File: config.mk
export PLATFORM = ihp-sg13g2
export DESIGN_NAME = contador_modn_cascata
export DESIGN_NICKNAME = d
export VERILOG_FILES = /design/src/rtl/contador_modn_cascata.sv
export SDC_FILE = /design/constraint.sdc
export NUM_CORES = 1
export LEC_CHECK = 0
export BUFFER_PORTS_ARGS = -buffer_cell sg13g2_buf_4
export CORE_AREA = 18 18 92 95
export CTS_CLUSTER_SIZE = 4
export DETAILED_ROUTE_END_ITERATION = 7
export DIE_AREA = 0 0 110 113
export PLACE_DENSITY = 0.81
export SETUP_SLACK_MARGIN = 0.2
export SYNTH_ARGS = -nofsm -noshare
export SYNTH_HDL_FRONTEND = slang
export SYNTH_SLANG_ARGS = --single-unit
File: constraint.sdc
create_clock -name clk -period 1.6 [get_ports clk]
set_clock_uncertainty 0.15 [all_clocks]
set_input_delay 0.32 -clock clk [delete_from_list [all_inputs] [get_ports clk]]
set_output_delay 0.32 -clock clk [all_outputs]
set_load 0.01 [all_outputs]
File: src/rtl/contador_modn_cascata.sv
// Multi-digit mod-N cascade counter for timer displays (e.g. mm:ss, hh:mm).
// Each digit is its own mod-N stage. The stages are chained through
// carry/borrow terms. The counter supports up/down counting, wrap or
// saturate at the end, a sticky done flag and clamped parallel load.

// One digit of the cascade: a mod-MOD up/down stage with clamped load.
module contador_modn_digito #(
  parameter logic [3:0] MOD = 4'd10
) (
  input  logic       clk,
  input  logic       clearn,
  input  logic       loadn,
  input  logic [3:0] data,
  input  logic       step,
  input  logic       up,
  output logic [3:0] d,
  output logic       term
);

  localparam logic [3:0] MAXV = MOD - 4'd1;

  logic [3:0] load_val;
  logic [3:0] nxt;

  // Out-of-range load values saturate to the largest legal digit.
  always_comb begin
    load_val = (data > MAXV) ? MAXV : data;
  end

  // Next value for one step in the current direction, wrapping inside the modulus.
  always_comb begin
    nxt = d;
    if (up) nxt = (d == MAXV) ? 4'd0 : d + 4'd1;
    else    nxt = (d == 4'd0) ? MAXV : d - 4'd1;
  end

  // The terminal value depends on direction: MOD-1 when counting up, 0 when counting down.
  always_comb begin
    term = up ? (d == MAXV) : (d == 4'd0);
  end

  // Digit register. Clear has priority over load, and load over step.
  always_ff @(posedge clk) begin
    if (!clearn)     d <= 4'd0;
    else if (!loadn) d <= load_val;
    else if (step)   d <= nxt;
  end

endmodule

// Cascade top: builds the carry chain and owns the done flag.
module contador_modn_cascata #(
  parameter int                  NDIG = 4,
  parameter logic [4*NDIG-1:0]   MODS = 16'h6A6A
) (
  input  logic              clk,
  input  logic              clearn,
  input  logic              loadn,
  input  logic [4*NDIG-1:0] data,
  input  logic              en,
  input  logic              up,
  input  logic              stop_at_end,
  output logic [4*NDIG-1:0] count,
  output logic              zero,
  output logic              tc,
  output logic              done,
  output logic [NDIG-1:0]   dig_tc
);

  logic [NDIG-1:0][3:0] cnt;
  logic [NDIG-1:0][3:0] din;
  logic [NDIG-1:0]      term;
  logic [NDIG-1:0]      step;
  logic                 all_term;
  logic                 hold;
  logic                 adv;

  assign din      = data;
  assign count    = cnt;
  assign all_term = &term;
  // Saturate: stay at the terminal state instead of wrapping.
  assign hold     = en & all_term & stop_at_end;
  assign adv      = en & ~hold;
  assign zero     = (count == '0);
  assign tc       = dig_tc[NDIG-1];

  genvar i;
  generate
    for (i = 0; i < NDIG; i++) begin : g_dig
      if (i == 0) begin : g_lsd
        assign dig_tc[i] = en & term[i];
        assign step[i]   = adv;
      end else begin : g_upper
        // A higher digit moves only when every lower digit is at its terminal value.
        assign dig_tc[i] = dig_tc[i-1] & term[i];
        assign step[i]   = adv & dig_tc[i-1];
      end

      contador_modn_digito #(.MOD(MODS[4*i +: 4])) u_dig (
        .clk    (clk),
        .clearn (clearn),
        .loadn  (loadn),
        .data   (din[i]),
        .step   (step[i]),
        .up     (up),
        .d      (cnt[i]),
        .term   (term[i])
      );
    end
  endgenerate

  // done is set while saturated. It clears on clear, on load, or when the counter moves.
  // Digit 0 steps on every enabled non-hold cycle, so every advance changes the count.
  always_ff @(posedge clk) begin
    if (!clearn)     done <= 1'b0;
    else if (!loadn) done <= 1'b0;
    else if (hold)   done <= 1'b1;
    else if (en)     done <= 1'b0;
  end

endmodule

After elaboration in Yosys (flattened, before gate mapping)
Cells that the tools add are included.

storage, ports and cells
  word-level logic and storage cells = 74
  register bits = 17
  input bits = 22
  output and inout port bits = 23

operators by class
  mux-type cells = 30
  add/sub/neg operators = 8
  bitwise operators = 11
  reductions and logical operators = 8
  equal/unequal tests = 8
  order comparisons = 4

operator list
  kind                 count
  $mux 4               24
  $add 4x1->4 const B  4
  $logic_not 16->1     1
  $logic_not 4->1      4
  $sub 4x1->4 const B  4
  $and 1x1->1          10
  $eq 4x3->1 const B   2
  $eq 4x4->1 const B   2
  $gt 4x3->1 const B   2
  $gt 4x4->1 const B   2
  $ne 2x1->1 const B   4
  $mux 1               6
  $reduce_and 4->1     1
  $reduce_and 2->1     1
  $reduce_bool 2->1    1
  $not 1->1            1

Depth between registers and ports, before layout
Gate-level depths: netlist of run 1.

  depth after elaboration = 10
  gate-level depth with buffers = 9

Hierarchy
A second synthesis of run 1 with hierarchy kept.

unflattened totals
  cell total of the unflattened synthesis = 223
  area total of the unflattened synthesis = 2970.0 sq um

modules (own cells, without submodules)
  module                                      instances  cells an instance  area an instance (sq um)
  contador_modn_digito at g_dig[0].u_dig ...  2          51                 720.2
  contador_modn_digito at g_dig[1].u_dig ...  2          50                 644.1
  contador_modn_cascata                       1          21                 241.3

Worst setup path after synthesis of run 1
No wires, ideal clock.

  kind = input port to output port
  start = input port up
  end = output port dig_tc[3]
  data arrival time = 1.175 ns
  stages on the path = 7
  path slack = -0.045 ns
  path buffers = 2
  required time = 1.130 ns
  path through = buf_8 -> or3_1 -> nand2_1 -> o21ai_1 -> nor4_1 -> and2_1 -> buf_1

on the way
  word-level cells in the longest chain between the ends = 5
  elaborated cells between the ends (all ways) = 8

ends and longest elaborated chain
  item             RTL line  source
  from (decl)      61        input logic up,
  $mux 1           39        term = up ? (d == MAXV) : (d == 4'd0);
  $and 1x1->1      91        assign dig_tc[i] = en & term[i];
  $and 1x1->1      95        assign dig_tc[i] = dig_tc[i-1] & term[i];
  $and 1x1->1 (*)  95
  net dig_tc[2]    67        output logic [NDIG-1:0] dig_tc
  $and 1x1->1 (*)  95
  to (decl)        67

Mark *: on every way through the listed nets, which the timed path passes. The rest lies on a longest branch.

Worst setup path in the final report of run 1
  start = input port up
  end = output port tc

on the way
  word-level cells in the longest chain between the ends = 5
  elaborated cells between the ends (all ways) = 8

ends and longest elaborated chain
  item                      RTL line  source
  $mux 1                    39
  $and 1x1->1               91
  $and 1x1->1 (2 in a row)  95
  $and 1x1->1 (*)           95
  to (decl)                 65        output logic tc,

Every way passes the cells marked *; elsewhere a longest branch is shown, timed or not.

==> results.txt, run 1 <==
Via/cell ratio - 5.89
Die outline area - 0.0124 mm^2
Slowest Stage Delay on Critical Path - 0.18 ns
Clock-pin transition on the worst setup and hold timing paths - 0.04 ns
First-pass GRT wire length - 11800 um
Die height - 113 um
DP Area - 0.00385 mm^2
Failing checks - negative setup slack
Pwr dens - 275 mW/mm^2
Die Width - 110 um
Metal3 wire length - 2870 um
Detail Route Antenna Nets - 0
DR iter-0 viols - 149
Crit path capture type - output port
Routed wire length - 7700 um
Worst-path cell chain - buf_16 -> buf_16 -> nor3_2 -> buf_1 -> o21ai_1 -> nor4_2 -> and2_2 -> buf_8
YS warnings - 1
Pre-antenna DRT Iters - 4
DRC violations left - 0
Net Sw Power - 0.000304 W
Maximum vdd drop - 2.69 mV
Clock root buffer - buf_4
Area of the multi-input gates - 0.00198 mm^2
Worst-Skew Late Latency - 0.19 ns
Startpoint Class - primary input
Total number of vias - 2039
Final setup viols - 2
WL Metal4 - 618 um
Post-Syn Area - 0.00296 mm^2
Max-fanout violation count - 0
Mapped Cells - 230
Comb pwr share - 0.283
Max-slew violation count - 0
Peak Freq - 621 MHz
I/O pin cnt - 45
CTS Buf Count - 5
H-tree levels - 2
Largest net degree at the start of global routing - 9
Antenna cell count - 0
Nets - 367
Switch share - 0.253
Crit Path Category - in2out
Worst Setup Slack, final - -0.0107 ns
N_taps - 0
Final Critical Period - 1.61 ns
Cell Int Power - 0.000896 W
Clock Tree Buf Depth - 2
Starting Density - 0.534
Share of cells above drive strength 1 - 0.251
Mapped Avg Cell Area - 12.9 um^2
Commonest non-fill, non-tap cells in the layout - buf_1 (50), buf_4 (46), o21ai_1 (22)
Total negative slack - -0.0209 ns
Max Cap Viol - 0
Clock power frac - 0.199
Synth-to-layout area growth - 47.2%
Slowest-stage cell, CP - nor4_2
Post-synthesis register bit count - 17
Sequential cell area - 844 um^2
Clk sinks - 17
TritonCTS clock tree - done
Critical path's top delay family - simple AND/OR/NAND/NOR gates
Worst-Margin Slew - 0.183 ns
Leakage power - 109 nW
Sequential power share - 0.517
GRT overflow - 0
Gr usage total - 0.0823
Commonest non-fill, non-tap cell in the layout - buf_1
Fill cells - 242
IO buf count - 44
Crit path arrival time - 1.14 ns
Post-Layout Cell Count - 346
Core ar. - 0.00555 mm^2
Crit path max fanout - 4
CP Buf/Inv Count - 4
Worst hold path class - reg2reg
Routability Congestion - 0.500
Fin area - 0.00436 mm^2
Wl on Metal2 - 4200 um
Register area share after synthesis - 0.281
Site Rows - 20
RSZ-0062 raised after global routing - yes
Critical path required time - 1.13 ns
DP HPWL - 5410 um
Initial antenna violation count - 0
Wirelength per Cell - 22.2 um
CP dominant cell by count - buf_16
Inst Count DP - 313
Distinct cells, synth - 29
Final Hold Fails - 0
Min Hold Slack - 0.152 ns
Outcome - finished with violations
Max_slew headroom - 0.927
Final Cycle Share - 1.01
Number of global-route vias before repair - 1930
Post-CTS Hold Fix Bufs - 0
flip-flops by register name, summed over array words and instances (netlist names):
name and cells:
done 1, g_dig.u_dig.d 16
worst reg2reg max path, delay by kind of cell, from the launching register on:
kind / cells / stage delay (ns)
AND/OR/NAND/NOR: 2 / 0.27
buffers and inverters: 3 / 0.30
flip-flops: 1 / 0.21
AO/OA/AOI/OAI: 3 / 0.24
multiplexers: 1 / 0.18
metrics by stage:
step	setup slack, ns	util	power, W
floorplan	0.0749	-	0.000804
global placement	0.0302	0.694	0.000903
detailed placement	-0.0465	0.694	0.000909
CTS	0.0726	0.756	0.00117
global route	-0.0750	0.785	0.00125
finish	-0.0107	0.785	0.00120
layout make-up:
cell class	count	area share
timing repair buffer	109	0.294
multi-input combinational	187	0.454
clock inverter	3	0.00375
tie	17	0.0283
inverter	8	0.00999
clock buffer	5	0.0166
sequential	17	0.194
power by group through the flow:
stage          clock network [W]  registers, W  logic, W
5_1_grt                 0.000257      0.000622  0.000371
3_5_place_dp                   0      0.000622  0.000287
2_1_floorplan                  0      0.000628  0.000176
3_3_place_gp                   0      0.000622  0.000282
6_report                0.000239      0.000621  0.000340
4_1_cts                 0.000234      0.000619  0.000314
layer usage:
layer | up-vias | GRT usage | share of wire
Metal2 | 896 | 0.238 | 0.55
Metal3 | 98 | 0.111 | 0.37
Metal1 | 1045 | - | -
Metal4 | 0 | 0.000405 | 0.080
Metal5 | - | 0 | 0
path summary, 6_finish.rpt:
path	start	endpoint	slack (ns)	cells after the start
worst max register to register	g_dig[2].u_dig.d[0]$_SDFFE_PN0P_	g_dig[1].u_dig.d[2]$_SDFFE_PN0P_	0.12	9
worst min register to register	done$_SDFFE_PN0P_	done$_SDFFE_PN0P_	0.15	2
worst max-delay path	up	tc	-0.01	8
worst min-delay path	done$_SDFFE_PN0P_	done$_SDFFE_PN0P_	0.15	2
what timing repair did:
item                                    4_1_cts  5_1_grt
pin swaps                                    15       15
endpoints found under the setup margin       14       21
setup buffers                                13       12
resized for setup                            22       14
synthesized netlist by cell type (all sizes together):
| cell type | n | area share |
|---|---|---|
| a21oi | 16 | 0.053 |
| a221oi | 11 | 0.054 |
| a22oi | 4 | 0.015 |
| and2 | 8 | 0.024 |
| and3 | 3 | 0.013 |
| buf | 17 | 0.063 |
| dfrbpq | 17 | 0.28 |
| inv | 8 | 0.015 |
| mux2 | 8 | 0.049 |
| nand2 | 18 | 0.044 |
| nand2b | 14 | 0.043 |
| nand3 | 15 | 0.046 |
| nand4 | 4 | 0.015 |
| nor2 | 20 | 0.049 |
| nor2b | 1 | 0.0031 |
| nor3 | 10 | 0.033 |
| nor4 | 3 | 0.011 |
| o21ai | 22 | 0.067 |
| or2 | 12 | 0.037 |
| or3 | 8 | 0.034 |
| or4 | 3 | 0.015 |
| tiehi | 1 | 0.0024 |
| xnor2 | 4 | 0.020 |
| xor2 | 3 | 0.015 |
kinds of logic (layout without fill, tap and decap cells):
logic type             Yosys count  count (layout)  synth area share
other                            1              17           0.00245
flip-flops                      17              17             0.281
AO/OA/AOI/OAI                   53              53             0.189
AND/OR/NAND/NOR                119             119             0.367
XOR/XNOR                         7               7            0.0343
multiplexers                     8               8            0.0490
buffers and inverters           25             125            0.0778
(Power assumes the default switching activity.)
==> inputs of run 2 (changes only) <==
Settings changed: ABC_AREA from default to 1, CORE_AREA 18 18 92 95 to 18 18 90 93, DIE_AREA 0 0 110 113 to 0 0 108 111, PLACE_DENSITY 0.81 to 0.8.
==> run 2 against run 1 <==
The flow still finishes with violations (negative setup slack); register-to-register slack worse by 0.18 ns; first-iteration DRC count rose by 77%; routed wire length up 0.14%; critical path depth is the same; maximum frequency down 3.5%; sequential share of layout area is 0.56 points higher; combinational power increased by 19%; critical path type is now reg2out; synthesized area down 8.4%; synthesized cell count grew 3.5%; cell area fell by 2.0%.
==> results.txt, run 2 <==
Number of global-route vias before repair - 1795
Sequential power share - 0.499
Max_slew headroom - 0.916
Final Critical Period - 1.67 ns
Wirelength per Cell - 21.3 um
R2r setup slk - -0.06 ns
Commonest cells post-synth - nand2_1 (46), nor2_1 (29), inv_1 (27)
Gr usage total - 0.0809
Worst hold path class - reg2reg
DP HPWL - 5080 um
Switch share - 0.267
RSZ-0062 raised after global routing - yes
Worst-Skew Late Latency - 0.19 ns
Maximum vdd drop - 3.25 mV
Site Rows - 19
Worst hold endpoint - g_dig[1].u_dig.d[3]$_SDFFE_PN0P_
Cell Int Power - 0.000936 W
Share of cells above drive strength 1 - 0.359
Hold_sp - g_dig[1].u_dig.d[3]$_SDFFE_PN0P_
Peak Freq - 599 MHz
Via/cell ratio - 5.63
Crit Path Category - reg2out
Fin area - 0.00427 mm^2
Largest net degree at the start of global routing - 9
Most frequent cell after synthesis - nand2_1
Register area share after synthesis - 0.307
Failing checks - negative setup slack
Antenna cell count - 0
Critical path required time - 1.13 ns
DR iter-0 viols - 264
Clock-pin transition on the worst setup and hold timing paths - 0.05 ns
Mapped Cells - 238
Synth-to-layout area growth - 57.4%
H-tree levels - 2
Top cells by area, synth - dfrbpq_1 (31%), nand2_1 (12%), nor2_1 (7.8%), a21oi_1 (7.4%), nand3_1 (6.7%)
Clock Tree Buf Depth - 2
Commonest non-fill, non-tap cells in the layout - buf_1 (48), buf_4 (47), nand2_1 (33)
R2r startpoint - g_dig[1].u_dig.d[0]$_SDFFE_PN0P_
Starting Density - 0.528
Pre-antenna DRT Iters - 5
Worst Setup Slack, final - -0.0697 ns
Post-synthesis register bit count - 17
DRC violations left - 0
GRT overflow - 0
Outcome - finished with violations
Crit path capture type - output port
Commonest non-fill, non-tap cell in the layout - buf_1
Pwr dens - 299 mW/mm^2
Total negative slack - -0.684 ns
Ys flop type - dfrbpq_1
Final setup viols - 19
Startpoint Class - register
Routability Congestion - 0.474
Worst-Margin Slew - 0.212 ns
Leakage power - 90.1 nW
Path depth of the worst reg2reg path - 12
Top cell type by total area after synthesis - dfrbpq_1
Die height - 111 um
Mapped Avg Cell Area - 11.4 um^2
Inst Count DP - 310
DP Area - 0.00355 mm^2
Clock root buffer - buf_4
Post-CTS Hold Fix Bufs - 0
Die outline area - 0.0120 mm^2
Worst setup path startpoint - g_dig[1].u_dig.d[0]$_SDFFE_PN0P_
Max Cap Viol - 0
IO buf count - 44
TritonCTS clock tree - done
Post-Syn Area - 0.00271 mm^2
Nets - 383
Detail Route Antenna Nets - 0
Final Util - 0.832
Total number of vias - 2038
Max-fanout violation count - 0
Min Hold Slack - 0.179 ns
Post-Layout Cell Count - 362
Clk sinks - 17
Core ar. - 0.00514 mm^2
First-pass GRT wire length - 11000 um
Max-slew violation count - 0
Initial antenna violation count - 0
Worst R2R End - g_dig[2].u_dig.d[3]$_SDFFE_PN0P_
CTS Buf Count - 5
Distinct cells, synth - 27
Crit path arrival time - 1.20 ns
Final Hold Fails - 0
Worst hold stages - 2
Die Width - 108 um
Net Sw Power - 0.000342 W
N_taps - 0
Crit path max fanout - 6
Comb pwr share - 0.316
Yosys top cell area share - 0.307
I/O pin cnt - 45
Clock power frac - 0.185
Max reg flops - 16
Fill cells - 218
Routed wire length - 7710 um
Final Cycle Share - 1.04
Regs by FF count - g_dig.u_dig.d: 16 flops, done: 1 flops
Most flops, register - g_dig.u_dig.d
YS warnings - 1
-- run 2: logic make-up (layout without fill, tap and decap cells) --
logic type	Yosys count	after routing	share of synthesized area
other	1	17	0.00267
flip-flops	17	17	0.307
XOR/XNOR	3	3	0.0160
buffers and inverters	36	144	0.0882
AND/OR/NAND/NOR	136	136	0.427
AO/OA/AOI/OAI	45	45	0.159
-- run 2: area by class of cell --
class                      count  area, um^2  area share
timing repair buffer         106        1240       0.290
multi-input combinational    184        1770       0.415
tie                           17         123      0.0289
clock buffer                   5        72.6      0.0170
clock inverter                 3        16.3     0.00382
sequential                    17         851       0.199
inverter                      30         194      0.0454
-- run 2: power groups by stage --
stage	combinational [W]	clock, W	sequential, W
5_1_grt	0.000436	0.000261	0.000641
3_5_place_dp	0.000288	0	0.000647
4_1_cts	0.000340	0.000237	0.000637
2_1_floorplan	0.000169	0	0.000647
3_3_place_gp	0.000285	0	0.000647
6_report	0.000404	0.000237	0.000638
-- run 2: through the flow --
| stage | total power (W) | setup slack (ns) |
|---|---|---|
| 2_1_floorplan | 0.000816 | 0.173 |
| 3_3_place_gp | 0.000931 | 0.00743 |
| 3_5_place_dp | 0.000936 | -0.0634 |
| 4_1_cts | 0.00121 | -0.000622 |
| 5_1_grt | 0.00134 | -0.149 |
| 6_report | 0.00128 | -0.0697 |
-- run 2: repair_timing --
action / in CTS / in global routing
pin swaps: 8 / 9
hold endpoints to repair: 0 / 0
setup endpoints to repair: 23 / 23
resized for setup: 37 / 22
setup buffers: 25 / 19
-- run 2: how the worst max path moves through the flow --
stage | end | slack, ns | cells past startpoint
after detailed placement | g_dig[3].u_dig.d[2]$_SDFFE_PN0P_ | -0.06 | 12
after global placement | g_dig[3].u_dig.d[1]$_SDFFE_PN0P_ | 0.007 | 11
after floorplan | g_dig[3].u_dig.d[2]$_SDFFE_PN0P_ | 0.17 | 11
after CTS | dig_tc[3] | -0.0006 | 8
final | tc | -0.07 | 8
after global routing | g_dig[2].u_dig.d[3]$_SDFFE_PN0P_ | -0.15 | 12
-- run 2: per-layer routing --
layer / GRT usage / wire, um / part of all wire
Metal3: 0.104 / 2750 / 0.36
Metal2: 0.238 / 4240 / 0.55
Metal4: 0.00286 / 699 / 0.091
Metal5: 0 / 17 / 0.0022
-- run 2: critical path, cell delays in order, from the launching register on --
cell and delay, ns:
dfrbpq_2 0.22, nor2_2 0.07, nand3_1 0.14, nand2_1 0.07
nand2_2 0.06, nor3_2 0.13, buf_2 0.11, and2_2 0.12
buf_8 0.08
==> inputs of run 3 (changes only) <==
Settings changed: CTS_BUF_LIST from default to sg13g2_buf_16.
==> run 3 against run 2 <==
The flow now finishes without violations; clock-buffer cell count is the same; cell count shrank 2.8%; sequential power is essentially flat; sequential cell count is the same; total power grew 27%; routed wire length shrank 7.4%; core utilization shrank 0.28 points; die area is the same; maximum frequency grew 5.0%; largest cell class unchanged; largest power group unchanged; highest routed layer is now Metal4.
==> results.txt, run 3 (synthesis gave the netlist of run 2 again) <==
Outcome - complete, no violations
Commonest non-fill, non-tap cells in the layout - buf_4 (41), buf_1 (41), nand2_1 (32)
Die outline area - 0.0120 mm^2
Routability Congestion - 0.474
R2r startpoint - g_dig[0].u_dig.d[0]$_SDFFE_PN0P_
Max Cap Viol - 0
Maximum vdd drop - 2.97 mV
Synth-to-layout area growth - 56.9%
Pwr dens - 382 mW/mm^2
CTS Buf Count - 5
Antenna cell count - 0
Critical path required time - 1.47 ns
Gr usage total - 0.0800
Largest net degree at the start of global routing - 9
Fill cells - 213
Crit path capture type - register
H-tree levels - 2
Min Hold Slack - 0.166 ns
Most flops, register - g_dig.u_dig.d
Clock root buffer - buf_16
DRC violations left - 0
Wirelength per Cell - 20.3 um
Startpoint Class - register
Initial antenna violation count - 0
TritonCTS clock tree - done
Starting Density - 0.528
Core ar. - 0.00514 mm^2
Leakage power - 94.5 nW
Clock-pin transition on the worst setup and hold timing paths - 0.02 ns
RSZ-0062 raised after global routing - yes
Crit Path Category - reg2reg
Nets - 373
Max_slew headroom - 0.920
DP Area - 0.00355 mm^2
First-pass GRT wire length - 10800 um
Max-fanout violation count - 0
Number of global-route vias before repair - 1767
IO buf count - 44
Pre-antenna DRT Iters - 4
Worst R2R End - g_dig[2].u_dig.d[2]$_SDFFE_PN0P_
Regs by FF count - g_dig.u_dig.d: 16 flops, done: 1 flops
R2r setup slk - 0.01 ns
Final Hold Fails - 0
Hold_sp - g_dig[1].u_dig.d[3]$_SDFFE_PN0P_
Max reg flops - 16
Detail Route Antenna Nets - 0
Worst-Skew Late Latency - 0.13 ns
Path depth of the worst reg2reg path - 14
Die Width - 108 um
Max-slew violation count - 0
Total number of vias - 1919
Final Critical Period - 1.59 ns
DP HPWL - 5080 um
Final Cycle Share - 0.994
Post-CTS Hold Fix Bufs - 0
DR iter-0 viols - 114
Final setup viols - 0
Routed wire length - 7130 um
Crit path max fanout - 4
Die height - 111 um
Share of cells above drive strength 1 - 0.349
Worst-Margin Slew - 0.201 ns
N_taps - 0
Peak Freq - 629 MHz
Crit path arrival time - 1.46 ns
Via/cell ratio - 5.45
Site Rows - 19
I/O pin cnt - 45
Clk sinks - 17
Worst setup path startpoint - g_dig[0].u_dig.d[0]$_SDFFE_PN0P_
GRT overflow - 0
Fin area - 0.00426 mm^2
Worst hold path class - reg2reg
Clock Tree Buf Depth - 2
Worst Setup EP - g_dig[2].u_dig.d[2]$_SDFFE_PN0P_
Total negative slack - 0 ns
## run 3: cell types whose count changed in the layout (fill, tap and decap cells not counted), moves of 2 or more
cell,previous run,this run
inv_2,4,6
nor2_2,11,9
buf_1,48,41
nor3_1,4,6
buf_16,1,5
buf_4,47,41
nor2_1,21,23
nor3_2,5,3
## run 3: power breakdown
part / total (W) / internal (W) / switching (W)
Clock: 0.000624 / 0.000460 / 0.000164
Sequential: 0.000641 / 0.000618 / 0.0000238
Combinational: 0.000363 / 0.000178 / 0.000186
Total: 0.00163 / 0.00126 / 0.000373
## run 3: final cells by class
cell class	instances	area, um^2	area share
clock inverters	3	16.3	0.00383
clock buffers	5	227	0.0533
repair buffers	96	1110	0.260
flip-flops and latches	17	849	0.199
inverters	30	185	0.0435
tie cells	17	123	0.0290
multi-input cells	184	1750	0.411
## run 3: per-layer routing
layer	vias up	global-route usage	wire length, um	share of wire
Metal1	997	-	-	-
Metal2	833	0.241	4050	0.57
Metal3	89	0.101	2630	0.37
Metal4	0	0	457	0.064
Metal5	-	0	0	0
## run 3: worst max-delay path, stage by stage, from the launching register on
cell and delay [ns]:
dfrbpq_2 0.20, nand2_1 0.05, inv_1 0.06, nand2_2 0.07, a21oi_2 0.08, nand2_2 0.08
nor3_2 0.10, buf_1 0.09, nand3_1 0.15, nand3_1 0.08, buf_2 0.11, buf_1 0.10
nand3_1 0.08, nand2_1 0.06, nor2b_2 0.03
## run 3: repair_timing
| item | in CTS | in global routing |
|---|---|---|
| setup buffers | 19 | 15 |
| resized for setup | 26 | 20 |
| pin swaps | 10 | 10 |
| setup endpoints to repair | 22 | 23 |
## run 3: how the worst min path moves through the flow
stage / end / slack, ns / cells past startpoint
after global placement: done$_SDFFE_PN0P_ / 0.16 / 2
after CTS: g_dig[1].u_dig.d[3]$_SDFFE_PN0P_ / 0.17 / 2
final: g_dig[1].u_dig.d[3]$_SDFFE_PN0P_ / 0.17 / 2
after floorplan: done$_SDFFE_PN0P_ / 0.16 / 2
after detailed placement: g_dig[1].u_dig.d[3]$_SDFFE_PN0P_ / 0.17 / 2
after global routing: g_dig[1].u_dig.d[3]$_SDFFE_PN0P_ / 0.20 / 2
## run 3: through the flow
step                      cells  total power [W]  utilization  setup slack (ns)
after floorplan             254         0.000816            -             0.173
after global placement      310         0.000931        0.692           0.00743
after detailed placement    310         0.000936        0.692           -0.0634
after CTS                   337          0.00159        0.788            0.0642
after global routing        352          0.00169        0.829            -0.108
final                       352          0.00163        0.829           0.00985
